--- config.mk ---
export PLATFORM = asap7
export DESIGN_NAME = elevator_motion_ctrl
export DESIGN_NICKNAME = d
export VERILOG_FILES = /design/src/rtl/elevator_pkg.sv /design/src/rtl/elevator_motion_ctrl_rise_detect.sv /design/src/rtl/elevator_motion_ctrl.sv
export SDC_FILE = /design/constraint.sdc
export NUM_CORES = 1
export LEC_CHECK = 0
export BUFFER_PORTS_ARGS = -buffer_cell BUFx4_ASAP7_75t_R
export CORE_MARGIN = 2
export CORE_UTILIZATION = 59
export CORNER = BC
export CTS_CLUSTER_DIAMETER = 5
export CTS_CLUSTER_SIZE = 10
export DETAILED_ROUTE_END_ITERATION = 10
export HOLD_SLACK_MARGIN = 3.0
export PLACE_DENSITY = 0.78
export SETUP_SLACK_MARGIN = 20.0
export SYNTH_ARGS = -nofsm -noshare
export SYNTH_HDL_FRONTEND = slang
export SYNTH_HIERARCHICAL = 1
export SYNTH_MINIMUM_KEEP_SIZE = 0
export SYNTH_SLANG_ARGS = --single-unit
--- constraint.sdc ---
# times in ps, capacitances in fF
create_clock -name clk -period 260 [get_ports clk]
set_input_delay 13 -clock clk [delete_from_list [all_inputs] [get_ports clk]]
set_output_delay 13 -clock clk [all_outputs]
set_load 10 [all_outputs]
--- src/rtl/elevator_pkg.sv ---
// Shared elevator definitions: floor count, motion FSM states and floor-mask
// helpers used by elevator_motion_ctrl (and frequency_move users).
package elevator_pkg;

  localparam int unsigned FLOOR_COUNT = 3;

  typedef enum logic [1:0] {
    S_IDLE,
    S_MOVE_UP,
    S_MOVE_DOWN,
    S_DOOR
  } state_e;

  // One-hot mask of a single floor.
  function automatic logic [FLOOR_COUNT-1:0] floor_onehot(input logic [1:0] f);
    case (f)
      2'd0:    return 3'b001;
      2'd1:    return 3'b010;
      2'd2:    return 3'b100;
      default: return '0;
    endcase
  endfunction

  // Mask of floors strictly above f.
  function automatic logic [FLOOR_COUNT-1:0] floors_above(input logic [1:0] f);
    case (f)
      2'd0:    return 3'b110;
      2'd1:    return 3'b100;
      default: return '0;
    endcase
  endfunction

  // Mask of floors strictly below f.
  function automatic logic [FLOOR_COUNT-1:0] floors_below(input logic [1:0] f);
    case (f)
      2'd1:    return 3'b001;
      2'd2:    return 3'b011;
      default: return '0;
    endcase
  endfunction

endpackage

--- src/rtl/elevator_motion_ctrl_rise_detect.sv ---
// rise_detect: registered 1-bit rising-edge detector.
//   clk          in  system clock
//   button_reset in  asynchronous active-high reset
//   din          in  level input (same clock domain)
//   rise         out one-cycle pulse when din is 1 and was 0 last cycle
module rise_detect (
  input  logic clk,
  input  logic button_reset,
  input  logic din,
  output logic rise
);

  logic din_q;

  always_ff @(posedge clk or posedge button_reset) begin
    if (button_reset) din_q <= 1'b0;
    else              din_q <= din;
  end

  assign rise = din & ~din_q;

endmodule

--- src/rtl/elevator_motion_ctrl.sv ---
// elevator_motion_ctrl: car-motion FSM for floors 0..2. Counts move_clk steps
// between floors, latches calls, runs the door timer, freezes under sos_mode.
//   clk, button_reset           clock, async active-high reset
//   move_clk                    travel step clock (rising edge = one step)
//   call_btn[2:0]               per-floor call requests
//   sos_mode                    freeze all state
//   weight_limit_exceeded       hold door open
//   led1..led3                  floor indicator, only while level at a floor
//   move_handler, door_open     motion / door status
//   floor_pos[1:0], dir_up      current or last-passed floor, last direction
//   pending[2:0]                latched unserved calls
module elevator_motion_ctrl #(
  parameter int unsigned STEPS_PER_FLOOR = 4,
  parameter int unsigned DOOR_CYCLES     = 50
) (
  input  logic       clk,
  input  logic       button_reset,
  input  logic       move_clk,
  input  logic [2:0] call_btn,
  input  logic       sos_mode,
  input  logic       weight_limit_exceeded,
  output logic       led1,
  output logic       led2,
  output logic       led3,
  output logic       move_handler,
  output logic       door_open,
  output logic [1:0] floor_pos,
  output logic       dir_up,
  output logic [2:0] pending
);

  import elevator_pkg::*;

  localparam int unsigned SW = $clog2(STEPS_PER_FLOOR + 1);
  localparam int unsigned TW = $clog2(DOOR_CYCLES + 1);
  localparam logic [SW-1:0] SPF_L     = SW'(STEPS_PER_FLOOR);
  localparam logic [TW-1:0] DOOR_LOAD = TW'(DOOR_CYCLES);

  state_e        state_q, state_d;
  logic [1:0]    floor_pos_q, floor_pos_d;
  logic [SW-1:0] step_cnt_q, step_cnt_d;
  logic [2:0]    pending_q, pending_d;
  logic          dir_up_q, dir_up_d;
  logic [TW-1:0] timer_q, timer_d;

  logic          step;
  logic [2:0]    here, req, latch, arrive_oh, further;
  logic [SW-1:0] cnt_inc;
  logic [1:0]    arrive_floor;

  // Detector keeps tracking move_clk during sos_mode, so a level held across
  // the freeze does not produce a spurious step on release.
  rise_detect u_step_detect (
    .clk          (clk),
    .button_reset (button_reset),
    .din          (move_clk),
    .rise         (step)
  );

  always_ff @(posedge clk or posedge button_reset) begin
    if (button_reset) begin
      state_q     <= S_IDLE;
      floor_pos_q <= 2'd0;
      step_cnt_q  <= '0;
      pending_q   <= '0;
      dir_up_q    <= 1'b1;
      timer_q     <= '0;
    end else begin
      state_q     <= state_d;
      floor_pos_q <= floor_pos_d;
      step_cnt_q  <= step_cnt_d;
      pending_q   <= pending_d;
      dir_up_q    <= dir_up_d;
      timer_q     <= timer_d;
    end
  end

  always_comb begin
    state_d      = state_q;
    floor_pos_d  = floor_pos_q;
    step_cnt_d   = step_cnt_q;
    pending_d    = pending_q;
    dir_up_d     = dir_up_q;
    timer_d      = timer_q;
    here         = floor_onehot(floor_pos_q);
    req          = pending_q | call_btn;
    latch        = call_btn;
    cnt_inc      = step_cnt_q + SW'(1);
    arrive_floor = floor_pos_q;
    arrive_oh    = '0;
    further      = '0;

    if (!sos_mode) begin
      // While parked, a call at the current floor acts directly instead of latching.
      if (state_q == S_IDLE || state_q == S_DOOR) latch = call_btn & ~here;
      pending_d = pending_q | latch;

      unique case (state_q)
        S_IDLE: begin
          if (|(req & here)) begin
            state_d   = S_DOOR;
            timer_d   = DOOR_LOAD;
            pending_d = pending_d & ~here;
          end else if (dir_up_q && |(req & floors_above(floor_pos_q))) begin
            state_d = S_MOVE_UP;
          end else if (!dir_up_q && |(req & floors_below(floor_pos_q))) begin
            state_d = S_MOVE_DOWN;
          end else if (|(req & floors_above(floor_pos_q))) begin
            state_d  = S_MOVE_UP;
            dir_up_d = 1'b1;
          end else if (|(req & floors_below(floor_pos_q))) begin
            state_d  = S_MOVE_DOWN;
            dir_up_d = 1'b0;
          end
        end

        S_MOVE_UP, S_MOVE_DOWN: begin
          if (step) begin
            step_cnt_d = cnt_inc;
            if (cnt_inc == SPF_L) begin
              step_cnt_d   = '0;
              arrive_floor = (state_q == S_MOVE_UP) ? floor_pos_q + 2'd1 : floor_pos_q - 2'd1;
              floor_pos_d  = arrive_floor;
              arrive_oh    = floor_onehot(arrive_floor);
              further      = (state_q == S_MOVE_UP) ? floors_above(arrive_floor)
                                                    : floors_below(arrive_floor);
              if (|(pending_d & arrive_oh)) begin
                state_d   = S_DOOR;
                timer_d   = DOOR_LOAD;
                pending_d = pending_d & ~arrive_oh;
              end else if (!(|(pending_d & further))) begin
                state_d = S_IDLE;
              end
            end
          end
        end

        S_DOOR: begin
          if (weight_limit_exceeded || |(call_btn & here)) begin
            timer_d = DOOR_LOAD;
          end else begin
            timer_d = timer_q - TW'(1);
            if (timer_q == TW'(1)) state_d = S_IDLE;
          end
        end

        default: ;
      endcase
    end
  end

  logic [2:0] led_oh;
  assign led_oh       = here & {3{step_cnt_q == '0}};
  assign led1         = led_oh[0];
  assign led2         = led_oh[1];
  assign led3         = led_oh[2];
  assign move_handler = (state_q == S_MOVE_UP) || (state_q == S_MOVE_DOWN);
  assign door_open    = (state_q == S_DOOR);
  assign floor_pos    = floor_pos_q;
  assign dir_up       = dir_up_q;
  assign pending      = pending_q;

endmodule
Yosys cells after proc, flatten, opt, wreduce, memory -nomap -nowiden. Index checks and enable logic that the tools add are counted.

Input port bits: 8. Output and inout port bits: 11. Register bits: 18.

Add/sub/neg operators: 4. Bitwise gates (word level): 22. Reduce and logical (&&, ||, !) cells: 25. Equality and inequality tests: 17. Mux-type cells: 66.

Operator list (number): two-way mux 3 bit (38); AND 3 bit (12); two-way mux 6 bit (5); two-way mux 2 bit (12); OR reduction 3 bit (8); one-hot mux 3 bit (2 select lines) (3); one-hot mux 3 bit (3 select lines) (2); one-hot mux 6 bit (3 select lines) (1); equality test 2 bit, second input constant (4); inequality test 2 bit, second input constant (4); one-hot mux 2 bit (2 select lines) (2); AND reduction 7 bit (1); equality test 2 x 1 -> 1 bit, second input constant (3); equality test 6 x 1 -> 1 bit, second input constant (1); logical NOT 2 bit (3); inequality test 6 x 1 -> 1 bit, second input constant (1); inverter 3 bit (2); bitwise OR 3 bit (2); one-hot mux 2 bit (3 select lines) (1); AND reduction 6 bit (1); subtractor 6 x 1 -> 6 bit, second input constant (1); inverter 1 bit (5); AND reduction 5 bit (1); inequality test 2 x 1 -> 1 bit, second input constant (2); other kinds (15) (19).

Longest topological paths before layout. Gate-level depths: netlist of the first run.

Word-level depth: 38. Gate-level depth with buffers: 8. Mapped depth without buffers: 7.

Hierarchy. The synthesis of the first run kept the hierarchy.

Modules (own cells, without submodules): elevator_motion_ctrl (area an instance 23.867 sq um, times used 1, seq. area each 6.444 sq um, cells an instance 190); rise_detect (area an instance 0.612 sq um, times used 1, seq. area each 0.379 sq um, cells an instance 4).

Worst setup path after synthesis of the first run. Ideal clock, no wire load.

Kind: register to register. Start: register pending_q[0] (netlist: pending[0]). End: register timer_q[2]. Cell stages (with the launch flop): 7. Setup slack: 36.3 ps. Data arrival time: 208.9 ps. Data required time: 245.2 ps. Cell sequence: DFFASRHQNx1 -> INVx1 -> OA211x2 -> OR4x2 -> AND2x2 -> NAND2x1 -> AO221x2.

Word-level cells in the longest chain between the ends: 5. Elaborated cells between the ends (all ways): 9. Those cells by class: eq/ne: 2; bitwise: 4; reduce/logical: 3.

RTL lines: start, declared (line elevator_motion_ctrl.sv:42) `logic [2:0] pending_q, pending_d;`; start signal, assigned (line elevator_motion_ctrl.sv:72) `pending_q <= pending_d;`; bitwise OR 3 bit, on equally long branches (line elevator_motion_ctrl.sv:96, elevator_motion_ctrl.sv:86); AND 3 bit, on equally long branches (line elevator_motion_ctrl.sv:127, elevator_motion_ctrl.sv:100); OR reduction 3 bit, on equally long branches (line elevator_motion_ctrl.sv:127, elevator_motion_ctrl.sv:100); inequality test 2 bit (no source line) or inequality test 2 x 1 -> 1 bit (tied branches); AND reduction 5 bit (no source line) *; end signal, assigned (line elevator_motion_ctrl.sv:74) `timer_q <= timer_d;`; end, declared (line elevator_motion_ctrl.sv:44) `logic [TW-1:0] timer_q, timer_d;`.

Mark *: on every way between the ends. The rest lies on a longest branch, timed or not. A chain may end at the register's enable or synchronous reset.

Worst setup path in the final report of the first run.
Start: register floor_pos_q[1] (netlist: floor_pos[1]). End: register timer_q[2].

Word-level cells in the longest chain between the ends: 12. Elaborated cells between the ends (all ways): 32. Those cells by class: add/sub: 2; eq/ne: 6; mux: 11; bitwise: 6; reduce/logical: 7.

RTL lines: start, declared (line elevator_motion_ctrl.sv:40) `logic [1:0] floor_pos_q, floor_pos_d;`; start signal, assigned (line elevator_motion_ctrl.sv:70) `floor_pos_q <= floor_pos_d;`; subtractor 2 x 1 -> 2 bit or adder 2 x 1 -> 2 bit (tied branches) (line elevator_motion_ctrl.sv:122) `arrive_floor = (state_q == S_MOVE_UP) ? floor_pos_q + 2'd1 : floor_pos_q - 2'd1;`; two-way mux 2 bit (line elevator_motion_ctrl.sv:122); equality test 2 bit (tied with other cells) (line elevator_pkg.sv:16) `case (f)`; one-hot mux 3 bit (3 select lines) (line elevator_pkg.sv:16); two-way mux 3 bit (line elevator_motion_ctrl.sv:120) `if (cnt_inc == SPF_L) begin`; two-way mux 3 bit (line elevator_motion_ctrl.sv:118) `if (step) begin`; two-way mux 3 bit (line elevator_motion_ctrl.sv:98) `unique case (state_q)`; two-way mux 3 bit (line elevator_motion_ctrl.sv:93) `if (!sos_mode) begin`; AND 3 bit (line elevator_motion_ctrl.sv:127) `if (|(pending_d & arrive_oh)) begin`; OR reduction 3 bit (line elevator_motion_ctrl.sv:127); inequality test 2 bit (no source line); AND reduction 5 bit (no source line).

Parallel ways exist; a longest one is shown, timed or not. The select of a mux whose other input is x is not followed.

==> flow_metrics.env, run 1 <==
export IMPL_outcome="finished, final reports clean"
export IMPL_crit_type="flop to flop"
export IMPL_yosysUniqueCellTypes=42
export IMPL_timing_critical_path_from_type="flop"
export IMPL_ir_drop_mv=8.94
export IMPL_setup_repair_after_global_routing_missed_its_margin="false"
export IMPL_antenna_violating_nets_post_route=0
export IMPL_report_final_setup_viol=0
export IMPL_critical_path_required_ps=281
export IMPL_ff2ff_setup_slack_ps=27
export IMPL_p_total_mw=1.02
export IMPL_dieHeight_um=10.4
export IMPL_tritoncts_num_buffers=3
export IMPL_syn_avg_cell_area_um2=0.126
export IMPL_routedLengthm2_um=185
export IMPL_avgRoutedWirePerCell_um=1.94
export IMPL_place_detailed_instances=270
export IMPL_cts_reportedPaths_clkPinSlew_ps=24
export IMPL_cp_arrival_ps=255
export IMPL_drt_first_iter_violations=116
export IMPL_drv_slew=0
export IMPL_number_of_hold_violations_in_the_final_report=0
export IMPL_endpoint_kind="flop"
export IMPL_nNetsFinal=243
export IMPL_fin_worst_skew_ps=2.60
export IMPL_number_of_max_cap_violations=0
export IMPL_dieWidth_um=10.4
export IMPL_pin_count=19
export IMPL_routed_wl_um=544
export IMPL_final_worst_slack_ps=26.7
export IMPL_grt_first_pass_wirelength_um=875
export IMPL_detailroute_via_count=2026
export IMPL_layoutNonFillerInstCount=280
export IMPL_endpoint_of_the_most_critical_register_to_register_path="timer_q[2]"
export IMPL_m4_length_um=65
export IMPL_layout_area_overhead_vs_synth_pct=17.5
export IMPL_synth_flop_type="DFFASRHQNx1_ASAP7_75t_R"
export IMPL_diodes=0
export IMPL_worstReg2RegStart="floor_pos[1]"
export IMPL_post_route_cells_drive_above_1_share_pct=35.9
export IMPL_synth_cells=194
export IMPL_crit_path_end="timer_q[2]"
export IMPL_dp_final_hpwl_um=419
export IMPL_pwr_density_cell_mw_per_mm2=35300
export IMPL_clock_path_buffers=2
export IMPL_initial_core_util_pct=61.9
export IMPL_yosys_warnings=33
export IMPL_ff2ff_path_depth=6
export IMPL_reported_leakage_power_nw=16.1
export IMPL_dp_worst_setup_slack_ps=34.4
export IMPL_fp_coreArea_um2=39.6
export IMPL_post_route_drc_count=0
export IMPL_post_drt_via_cell_ratio=7.24
export IMPL_slew_headroom_pct=67.2
export IMPL_fp_dieArea_um2=109
export IMPL_grt_start_max_net_pins=20
export IMPL_worst_hold_path_type="input port to flop"
export IMPL_placement_io_buffers=18
export IMPL_critical_path_startpoint="floor_pos[1]"
export IMPL_setup_tns_final_ps=0
export IMPL_tightestPinTransition_ps=105
export IMPL_core_rowCount=23
export IMPL_cts_tree="done"
export IMPL_worstSkewPairLatency_ps=34
export IMPL_hold_ws_ps=5.80
export IMPL_leftover_overflow_at_the_end_of_global_routing=0
export IMPL_drt_first_pass_iters=4
export IMPL_m3_length_um=280
export IMPL_finalWorstPathRequiredPeriod_ps=233
export IMPL_place_gp_congestion=0.527
export IMPL_placed_cell_area_um2=27.9
export IMPL_finalCritPeriodShare_pct=89.7
export IMPL_path_max_fanout=13
export IMPL_stdcell_area_um2=28.8
export IMPL_synth_seq_cells=18
export IMPL_track_usage_pct=5.95
export IMPL_maxClockFrequency_mhz=4290
export IMPL_post_route_util_pct=72.7
export IMPL_clockRootBuffer="BUFx2_ASAP7_75t_R"
export IMPL_fraction_of_the_yosys_area_taken_by_sequential_cells_pct=27.9
export IMPL_first_global_vias=1770
export IMPL_async_reset_ff_share_pct=100
export IMPL_post_synth_instance_area_um2=24.5
export IMPL_cts_max_level=1
export IMPL_tritoncts_num_sinks=18
[how the worst min path moves through the flow]
stage / to / cells past startpoint / from
global route: u_step_detect/din_q / 3 / move_clk
global placement: u_step_detect/din_q / 2 / button_reset
detailed placement: u_step_detect/din_q / 2 / button_reset
floorplan: u_step_detect/din_q / 1 / button_reset
CTS: u_step_detect/din_q / 3 / move_clk
finish: u_step_detect/din_q / 3 / move_clk
[flip-flops by register name, indices dropped and copies added, names as in the netlist]
register / cells
state_q: 2
floor_pos: 2
pending: 3
u_step_detect/din_q: 1
step_cnt_q: 3
dir_up: 1
timer_q: 6
[per-layer routing]
layer | part of all wire [%] | up-vias | GRT usage, %
M5 | 2.4 | 0 | 1.09
M1 | - | 763 | -
M6 | 0 | 0 | 0
M3 | 51 | 171 | 12.7
M4 | 12 | 18 | 1.75
M7 | 0 | - | 0
M2 | 34 | 1074 | 13.0
[cell type report]
cell class | instances | area [um^2]
Clock buffer | 4 | 0.394
Fill cell | 211 | 10.8
Inverter | 26 | 1.21
Multi-Input combinational cell | 137 | 15.3
Sequential cell | 18 | 6.82
Tap cell | 46 | 1.34
Tie cell | 18 | 0.787
Timing Repair Buffer | 31 | 2.89
[synthesized netlist by cell type, types with 2 or more instances]
| master | number | area share, % |
|---|---|---|
| OR4x1_ASAP7_75t_R | 4 | 1.7 |
| AOI21x1_ASAP7_75t_R | 3 | 1.4 |
| NOR2x1_ASAP7_75t_R | 4 | 1.4 |
| AND4x1_ASAP7_75t_R | 10 | 4.2 |
| AOI211x1_ASAP7_75t_R | 4 | 2.9 |
| OR5x1_ASAP7_75t_R | 2 | 0.95 |
| OR2x2_ASAP7_75t_R | 3 | 1.1 |
| DFFASRHQNx1_ASAP7_75t_R | 18 | 28 |
| AO21x1_ASAP7_75t_R | 14 | 5.0 |
| AND5x1_ASAP7_75t_R | 4 | 1.9 |
| BUFx3_ASAP7_75t_R | 4 | 1.4 |
| AND2x2_ASAP7_75t_R | 12 | 4.3 |
| OA211x2_ASAP7_75t_R | 3 | 1.4 |
| BUFx6f_ASAP7_75t_R | 2 | 1.2 |
| XOR2x2_ASAP7_75t_R | 2 | 1.3 |
| TIEHIx1_ASAP7_75t_R | 2 | 0.36 |
| AO221x1_ASAP7_75t_R | 3 | 1.8 |
| OA21x2_ASAP7_75t_R | 11 | 4.6 |
| INVx1_ASAP7_75t_R | 23 | 4.1 |
| INVx2_ASAP7_75t_R | 2 | 0.48 |
| BUFx2_ASAP7_75t_R | 4 | 1.2 |
| XNOR2x2_ASAP7_75t_R | 4 | 2.6 |
| AO32x1_ASAP7_75t_R | 5 | 2.4 |
| OAI21x1_ASAP7_75t_R | 4 | 1.9 |
| AND3x1_ASAP7_75t_R | 6 | 2.1 |
| AO221x2_ASAP7_75t_R | 3 | 2.0 |
| NAND2x1_ASAP7_75t_R | 15 | 5.4 |
| OR3x1_ASAP7_75t_R | 9 | 3.2 |
[cell families after synthesis]
| group | Yosys count | share of synthesized area (%) |
|---|---|---|
| AND/OR/NAND/NOR | 74 | 29.8 |
| AO/OA/AOI/OAI | 57 | 28.8 |
| buffers and inverters | 37 | 9.23 |
| flip-flops | 18 | 27.9 |
| XOR/XNOR | 6 | 3.93 |
| other | 2 | 0.357 |
[cells in the final DEF (no fill, tap or decap), types with 3 or more instances in the layout]
master,synthesis,layout
INVx1_ASAP7_75t_R,23,23
DFFASRHQNx1_ASAP7_75t_R,18,18
TIEHIx1_ASAP7_75t_R,2,18
BUFx4_ASAP7_75t_R,0,18
NAND2x1_ASAP7_75t_R,15,15
AO21x1_ASAP7_75t_R,14,14
AND2x2_ASAP7_75t_R,12,12
OA21x2_ASAP7_75t_R,11,11
AND4x1_ASAP7_75t_R,10,10
OR3x1_ASAP7_75t_R,9,9
BUFx2_ASAP7_75t_R,4,9
BUFx3_ASAP7_75t_R,4,7
AND3x1_ASAP7_75t_R,6,6
AO32x1_ASAP7_75t_R,5,5
OR4x1_ASAP7_75t_R,4,4
NOR2x1_ASAP7_75t_R,4,4
XNOR2x2_ASAP7_75t_R,4,4
OAI21x1_ASAP7_75t_R,4,4
AOI211x1_ASAP7_75t_R,4,4
AND5x1_ASAP7_75t_R,4,4
OR2x2_ASAP7_75t_R,3,3
OA211x2_ASAP7_75t_R,3,3
AOI21x1_ASAP7_75t_R,3,3
AO221x1_ASAP7_75t_R,3,3
AO221x2_ASAP7_75t_R,3,3
[critical path, cell delays in order (launching register included)]
cell,delay [ps]
DFFASRHQNx1_ASAP7_75t_R,63
BUFx3_ASAP7_75t_R,32
OR3x1_ASAP7_75t_R,31
AND3x1_ASAP7_75t_R,17
OR4x1_ASAP7_75t_R,34
NAND2x1_ASAP7_75t_R,15
AO221x2_ASAP7_75t_R,25
[what timing repair did]
action / in CTS / in global routing
hold endpoints to repair: 3 / 0
hold buffers: 6 / 0
setup buffers: 0 / 0
resized for setup: 0 / 0
[where the power goes]
part	switching (mW)	internal, mW
sequential	0.0594	0.147
combinational	0.424	0.318
clock	0.0343	0.0329
(Power assumes the default switching activity.)
==> run 2, diff against run 1 <==
--- a/config.mk
+++ b/config.mk
@@ -6,14 +6,16 @@
 export NUM_CORES = 1
 export LEC_CHECK = 0
 export BUFFER_PORTS_ARGS = -buffer_cell BUFx4_ASAP7_75t_R
+export CELL_PAD_IN_SITES_DETAIL_PLACEMENT = 1
+export CELL_PAD_IN_SITES_GLOBAL_PLACEMENT = 1
 export CORE_MARGIN = 2
-export CORE_UTILIZATION = 59
+export CORE_UTILIZATION = 47
 export CORNER = BC
 export CTS_CLUSTER_DIAMETER = 5
 export CTS_CLUSTER_SIZE = 10
 export DETAILED_ROUTE_END_ITERATION = 10
 export HOLD_SLACK_MARGIN = 3.0
-export PLACE_DENSITY = 0.78
+export PLACE_DENSITY = 0.79
 export SETUP_SLACK_MARGIN = 20.0
 export SYNTH_ARGS = -nofsm -noshare
 export SYNTH_HDL_FRONTEND = slang
==> run 2 against run 1 <==
Effect of this change: critical path depth is the same; largest power group unchanged; critical endpoint unchanged; first-iteration DRC count down 36%; utilization is 14 points lower.
==> flow_metrics.env, run 2 (same netlist as run 1, synthesis figures left out) <==
export IMPL_track_usage_pct=6.26
export IMPL_pwr_density_cell_mw_per_mm2=36000
export IMPL_detailroute_via_count=2080
export IMPL_leftover_overflow_at_the_end_of_global_routing=0
export IMPL_critical_path_startpoint="state_q[0]"
export IMPL_diodes=0
export IMPL_cp_cell_sequence="INVx2 -> AO21x1 -> AOI211x1 -> OR4x1 -> NAND2x1 -> AO221x2"
export IMPL_hold_ws_ps=6.07
export IMPL_endpoint_of_the_most_critical_register_to_register_path="timer_q[2]"
export IMPL_cp_arrival_ps=256
export IMPL_most_common_layout_cells="23 x INVx1_ASAP7_75t_R, 18 x DFFASRHQNx1_ASAP7_75t_R, 18 x TIEHIx1_ASAP7_75t_R, 18 x BUFx4_ASAP7_75t_R, 15 x NAND2x1_ASAP7_75t_R"
export IMPL_core_rowCount=26
export IMPL_finalCritPeriodShare_pct=89.8
export IMPL_drv_slew=0
export IMPL_timing_critical_path_slowest_cell_delay_ps=72
export IMPL_critical_path_slowest_cell="DFFASRHQNx1_ASAP7_75t_R"
export IMPL_largest_register_ffs=6
export IMPL_antenna_violating_nets_post_route=0
export IMPL_registers_top_by_ff_count="timer_q"
export IMPL_critical_path_required_ps=282
export IMPL_setup_repair_after_global_routing_missed_its_margin="false"
export IMPL_cts_max_level=1
export IMPL_drt_first_iter_violations=74
export IMPL_dieHeight_um=11.2
export IMPL_ff2ff_setup_slack_ps=26
export IMPL_fin_worst_skew_ps=2.70
export IMPL_commonest_non_fill_non_tap_cell_in_the_layout="INVx1_ASAP7_75t_R"
export IMPL_ff2ff_path_depth=6
export IMPL_tritoncts_num_buffers=3
export IMPL_initial_core_util_pct=48.9
export IMPL_grt_start_max_net_pins=18
export IMPL_endpoint_kind="flop"
export IMPL_multi_input_area_um2=15.3
export IMPL_path_max_fanout=10
export IMPL_routed_wl_um=651
export IMPL_avgRoutedWirePerCell_um=2.25
export IMPL_place_gp_congestion=0.542
export IMPL_worstSkewPairLatency_ps=35
export IMPL_placement_io_buffers=18
export IMPL_first_global_vias=1985
export IMPL_worstHoldPathCells=3
export IMPL_dp_final_hpwl_um=490
export IMPL_clock_path_buffers=2
export IMPL_crit_path_end="timer_q[2]"
export IMPL_fp_dieArea_um2=126
export IMPL_post_route_cells_drive_above_1_share_pct=36.7
export IMPL_worstReg2RegStart="state_q[0]"
export IMPL_slew_headroom_pct=64.0
export IMPL_tightestPinTransition_ps=115
export IMPL_dieWidth_um=11.2
export IMPL_cts_tree="done"
export IMPL_count_of_filler_cells_inserted_in_the_layout=382
export IMPL_worst_hold_path_type="input port to flop"
export IMPL_setup_tns_final_ps=0
export IMPL_grt_first_pass_wirelength_mm=1.01
export IMPL_pin_count=19
export IMPL_clockRootBuffer="BUFx2_ASAP7_75t_R"
export IMPL_post_drt_via_cell_ratio=7.20
export IMPL_crit_type="flop to flop"
export IMPL_drt_first_pass_iters=4
export IMPL_number_of_max_cap_violations=0
export IMPL_fp_coreArea_um2=50.0
export IMPL_layout_area_overhead_vs_synth_pct=19.7
export IMPL_ir_drop_mv=5.76
export IMPL_number_of_hold_violations_in_the_final_report=0
export IMPL_reported_leakage_power_nw=16.3
export IMPL_finalWorstPathRequiredPeriod_ps=234
export IMPL_report_final_setup_viol=0
export IMPL_cts_reportedPaths_clkPinSlew_ps=25
export IMPL_post_route_drc_count=0
export IMPL_cts_resized_gates=0
export IMPL_nNetsFinal=246
export IMPL_timing_critical_path_from_type="flop"
export IMPL_layout_area_seq_um2=6.82
export IMPL_maxClockFrequency_mhz=4280
export IMPL_outcome="finished, final reports clean"
export IMPL_tritoncts_num_sinks=18
run 2: routing by layer:
layer | vias up | routed length (um) | global-route usage [%]
M1 | 769 | - | -
M2 | 1144 | 223 | 12.9
M3 | 149 | 346 | 14.1
M4 | 18 | 68 | 1.92
M5 | 0 | 13 | 1.09
M6 | 0 | 0 | 0
M7 | - | 0 | 0
run 2: timing repair:
action / CTS / global route
setup buffers: 2 / 2
endpoints found under the hold margin: 3 / 0
setup endpoints to repair: 4 / 1
hold buffers: 6 / 0
run 2: how the worst min path moves through the flow:
stage / from / to / slack (ps)
global placement: button_reset / u_step_detect/din_q / 17
global route: move_clk / u_step_detect/din_q / 5
floorplan: button_reset / u_step_detect/din_q / -1
CTS: move_clk / u_step_detect/din_q / 5
detailed placement: button_reset / u_step_detect/din_q / 17
finish: move_clk / u_step_detect/din_q / 6
run 2: report_power, final:
part | internal, mW | switching [mW] | leakage (nW)
logic | 0.338 | 0.441 | 13.9
clock network | 0.0330 | 0.0361 | 0.283
registers | 0.147 | 0.0611 | 2.11
total | 0.518 | 0.538 | 16.3
run 2: cell type report:
| cell class | count | area share (%) |
|---|---|---|
| tap | 52 | 5.17 |
| sequential | 18 | 23.3 |
| clock buffer | 4 | 1.34 |
| inverter | 26 | 4.13 |
| tie | 18 | 2.69 |
| multi-input combinational | 137 | 52.2 |
| timing repair buffer | 34 | 11.1 |
run 2: worst max-delay path: cells and delay by family (launching register included):
family                 cells  cell delay [ps]
and+or+nand+nor            2               53
buffers and inverters      1               24
AOI/OAI and AO/OA          3               69
DFF                        1               72
run 2: per-stage QoR:
step,cells,instance area [um^2],utilization (%),setup WS (ps),power [mW]
floorplan,210,25.2,-,36.3,0.849
global placement,275,28.1,56.1,20.5,0.950
detailed placement,275,28.1,56.1,15.8,0.961
CTS,287,29.1,58.1,21.1,1.04
global route,289,29.3,58.6,20.6,1.09
finish,289,29.3,58.6,26.5,1.06
==> run 3, diff against run 2 <==
--- a/config.mk
+++ b/config.mk
@@ -15,7 +15,7 @@
 export CTS_CLUSTER_SIZE = 10
 export DETAILED_ROUTE_END_ITERATION = 10
 export HOLD_SLACK_MARGIN = 3.0
-export PLACE_DENSITY = 0.79
+export PLACE_DENSITY_LB_ADDON = 0.12
 export SETUP_SLACK_MARGIN = 20.0
 export SYNTH_ARGS = -nofsm -noshare
 export SYNTH_HDL_FRONTEND = slang
==> run 3 against run 2 <==
Effect of this change: clock skew is 0.45 ps higher; first-iteration DRC count is 12% lower; non-clock buffer count is 4 lower; via count up 0.19%; total power decreased by 3.4%.
==> flow_metrics.env, run 3 (same netlist as run 1, synthesis figures left out) <==
export IMPL_cts_tree="done"
export IMPL_nNetsFinal=242
export IMPL_post_drt_via_cell_ratio=7.31
export IMPL_post_route_drc_count=0
export IMPL_p_total_mw=1.02
export IMPL_ir_drop_mv=5.45
export IMPL_post_route_cells_drive_above_1_share_pct=35.6
export IMPL_path_max_fanout=19
export IMPL_place_gp_congestion=0.556
export IMPL_outcome="finished, final reports clean"
export IMPL_registers_top_by_ff_count="timer_q"
export IMPL_report_final_setup_viol=0
export IMPL_critical_path_required_ps=282
export IMPL_number_of_max_cap_violations=0
export IMPL_antenna_violating_nets_post_route=0
export IMPL_drv_slew=0
export IMPL_commonest_non_fill_non_tap_cell_in_the_layout="INVx1_ASAP7_75t_R"
export IMPL_placed_cell_area_um2=27.9
export IMPL_setup_repair_after_global_routing_missed_its_margin="false"
export IMPL_pin_count=19
export IMPL_clockRootBuffer="BUFx2_ASAP7_75t_R"
export IMPL_setup_tns_final_ps=0
export IMPL_dieHeight_um=11.2
export IMPL_tritoncts_num_buffers=3
export IMPL_dp_final_hpwl_um=447
export IMPL_cts_max_level=1
export IMPL_fp_coreArea_um2=50.0
export IMPL_stdcell_area_um2=28.8
export IMPL_most_common_layout_cells="23 x INVx1_ASAP7_75t_R, 18 x DFFASRHQNx1_ASAP7_75t_R, 18 x TIEHIx1_ASAP7_75t_R, 18 x BUFx4_ASAP7_75t_R, 15 x NAND2x1_ASAP7_75t_R"
export IMPL_worstSkewPairLatency_ps=35
export IMPL_ff2ff_path_depth=7
export IMPL_diodes=0
export IMPL_finalCritPeriodShare_pct=89.7
export IMPL_routed_wl_um=594
export IMPL_maxClockFrequency_mhz=4290
export IMPL_cts_reportedPaths_clkPinSlew_ps=26
export IMPL_dp_worst_setup_slack_ps=30.8
export IMPL_reported_leakage_power_nw=15.9
export IMPL_worst_hold_path_type="input port to flop"
export IMPL_track_usage_pct=5.70
export IMPL_largest_register_ffs=6
export IMPL_number_of_hold_violations_in_the_final_report=0
export IMPL_slew_headroom_pct=65.3
export IMPL_drt_first_iter_violations=65
export IMPL_crit_type="flop to flop"
export IMPL_endpoint_kind="flop"
export IMPL_detailroute_via_count=2084
export IMPL_grt_first_pass_wirelength_um=930
export IMPL_cp_arrival_ps=255
export IMPL_dieWidth_um=11.2
export IMPL_core_rowCount=26
export IMPL_pwr_density_cell_mw_per_mm2=35400
export IMPL_ff2ff_setup_slack_ps=27
export IMPL_fp_dieArea_um2=126
export IMPL_drt_first_pass_iters=4
export IMPL_avgRoutedWirePerCell_um=2.08
export IMPL_count_of_filler_cells_inserted_in_the_layout=378
export IMPL_first_global_vias=1906
export IMPL_layout_area_overhead_vs_synth_pct=17.8
export IMPL_final_worst_slack_ps=26.9
export IMPL_placement_io_buffers=18
export IMPL_initial_core_util_pct=48.9
export IMPL_fin_worst_skew_ps=3.15
export IMPL_tritoncts_num_sinks=18
export IMPL_grt_start_max_net_pins=20
export IMPL_worstHoldPathCells=3
export IMPL_timing_critical_path_from_type="flop"
export IMPL_clock_path_buffers=2
export IMPL_finalWorstPathRequiredPeriod_ps=233
export IMPL_leftover_overflow_at_the_end_of_global_routing=0
export IMPL_cts_resized_gates=0
export IMPL_tightestPinTransition_ps=111
## run 3: changes by cell type in the layout (fill, tap and decap cells not counted), sizes merged
cell | before | now
BUF | 38 | 34
## run 3: power by group
part | internal (mW) | switching (mW)
combinational | 0.317 | 0.437
clock | 0.0330 | 0.0360
sequential | 0.147 | 0.0499
total | 0.497 | 0.523
## run 3: critical path, cell delays in order (launching register included)
cell	delay, ps
DFFASRHQNx1_ASAP7_75t_R	46
BUFx3_ASAP7_75t_R	29
AND2x2_ASAP7_75t_R	19
AO21x1_ASAP7_75t_R	15
AOI211x1_ASAP7_75t_R	44
AND2x2_ASAP7_75t_R	30
OR3x1_ASAP7_75t_R	22
AOI21x1_ASAP7_75t_R	9
## run 3: repair_timing
action | CTS | global route
hold buffers | 6 | 0
setup buffers | 0 | 1
setup endpoints to repair | 0 | 1
endpoints found under the hold margin | 3 | 0
## run 3: area by class of cell
class / count / area, um^2 / area share, %
Clock buffer: 4 / 0.394 / 1.37
Inverter: 26 / 1.21 / 4.20
Multi-Input combinational cell: 137 / 15.3 / 53.1
Sequential cell: 18 / 6.82 / 23.7
Tap cell: 52 / 1.52 / 5.26
Tie cell: 18 / 0.787 / 2.73
Timing Repair Buffer: 30 / 2.80 / 9.71
## run 3: through the flow
stage / hold WS (ps) / utilization [%] / std cells
floorplan: -1.10 / - / 210
global placement: 16.8 / 55.8 / 274
detailed placement: 16.9 / 55.8 / 274
CTS: 5.07 / 57.5 / 284
global route: 3.49 / 57.6 / 285
finish: 5.09 / 57.6 / 285
## run 3: path summary, 6_finish.rpt
kind,from,to
max in group asynchronous,button_reset,dir_up
max,floor_pos[0],timer_q[1]
min in group asynchronous,button_reset,u_step_detect/din_q
min reg2reg,timer_q[5],timer_q[5]
max reg2reg,floor_pos[0],timer_q[1]
min,move_clk,u_step_detect/din_q
## run 3: layer usage
layer | wire length, um | part of all wire, % | vias up | GRT usage (%)
M7 | 0 | 0 | - | 0
M6 | 0 | 0 | 0 | 0
M5 | 13 | 2.2 | 0 | 1.29
M4 | 53 | 8.9 | 18 | 1.64
M3 | 313 | 53 | 137 | 12.6
M2 | 214 | 36 | 1168 | 11.8
M1 | - | - | 761 | -
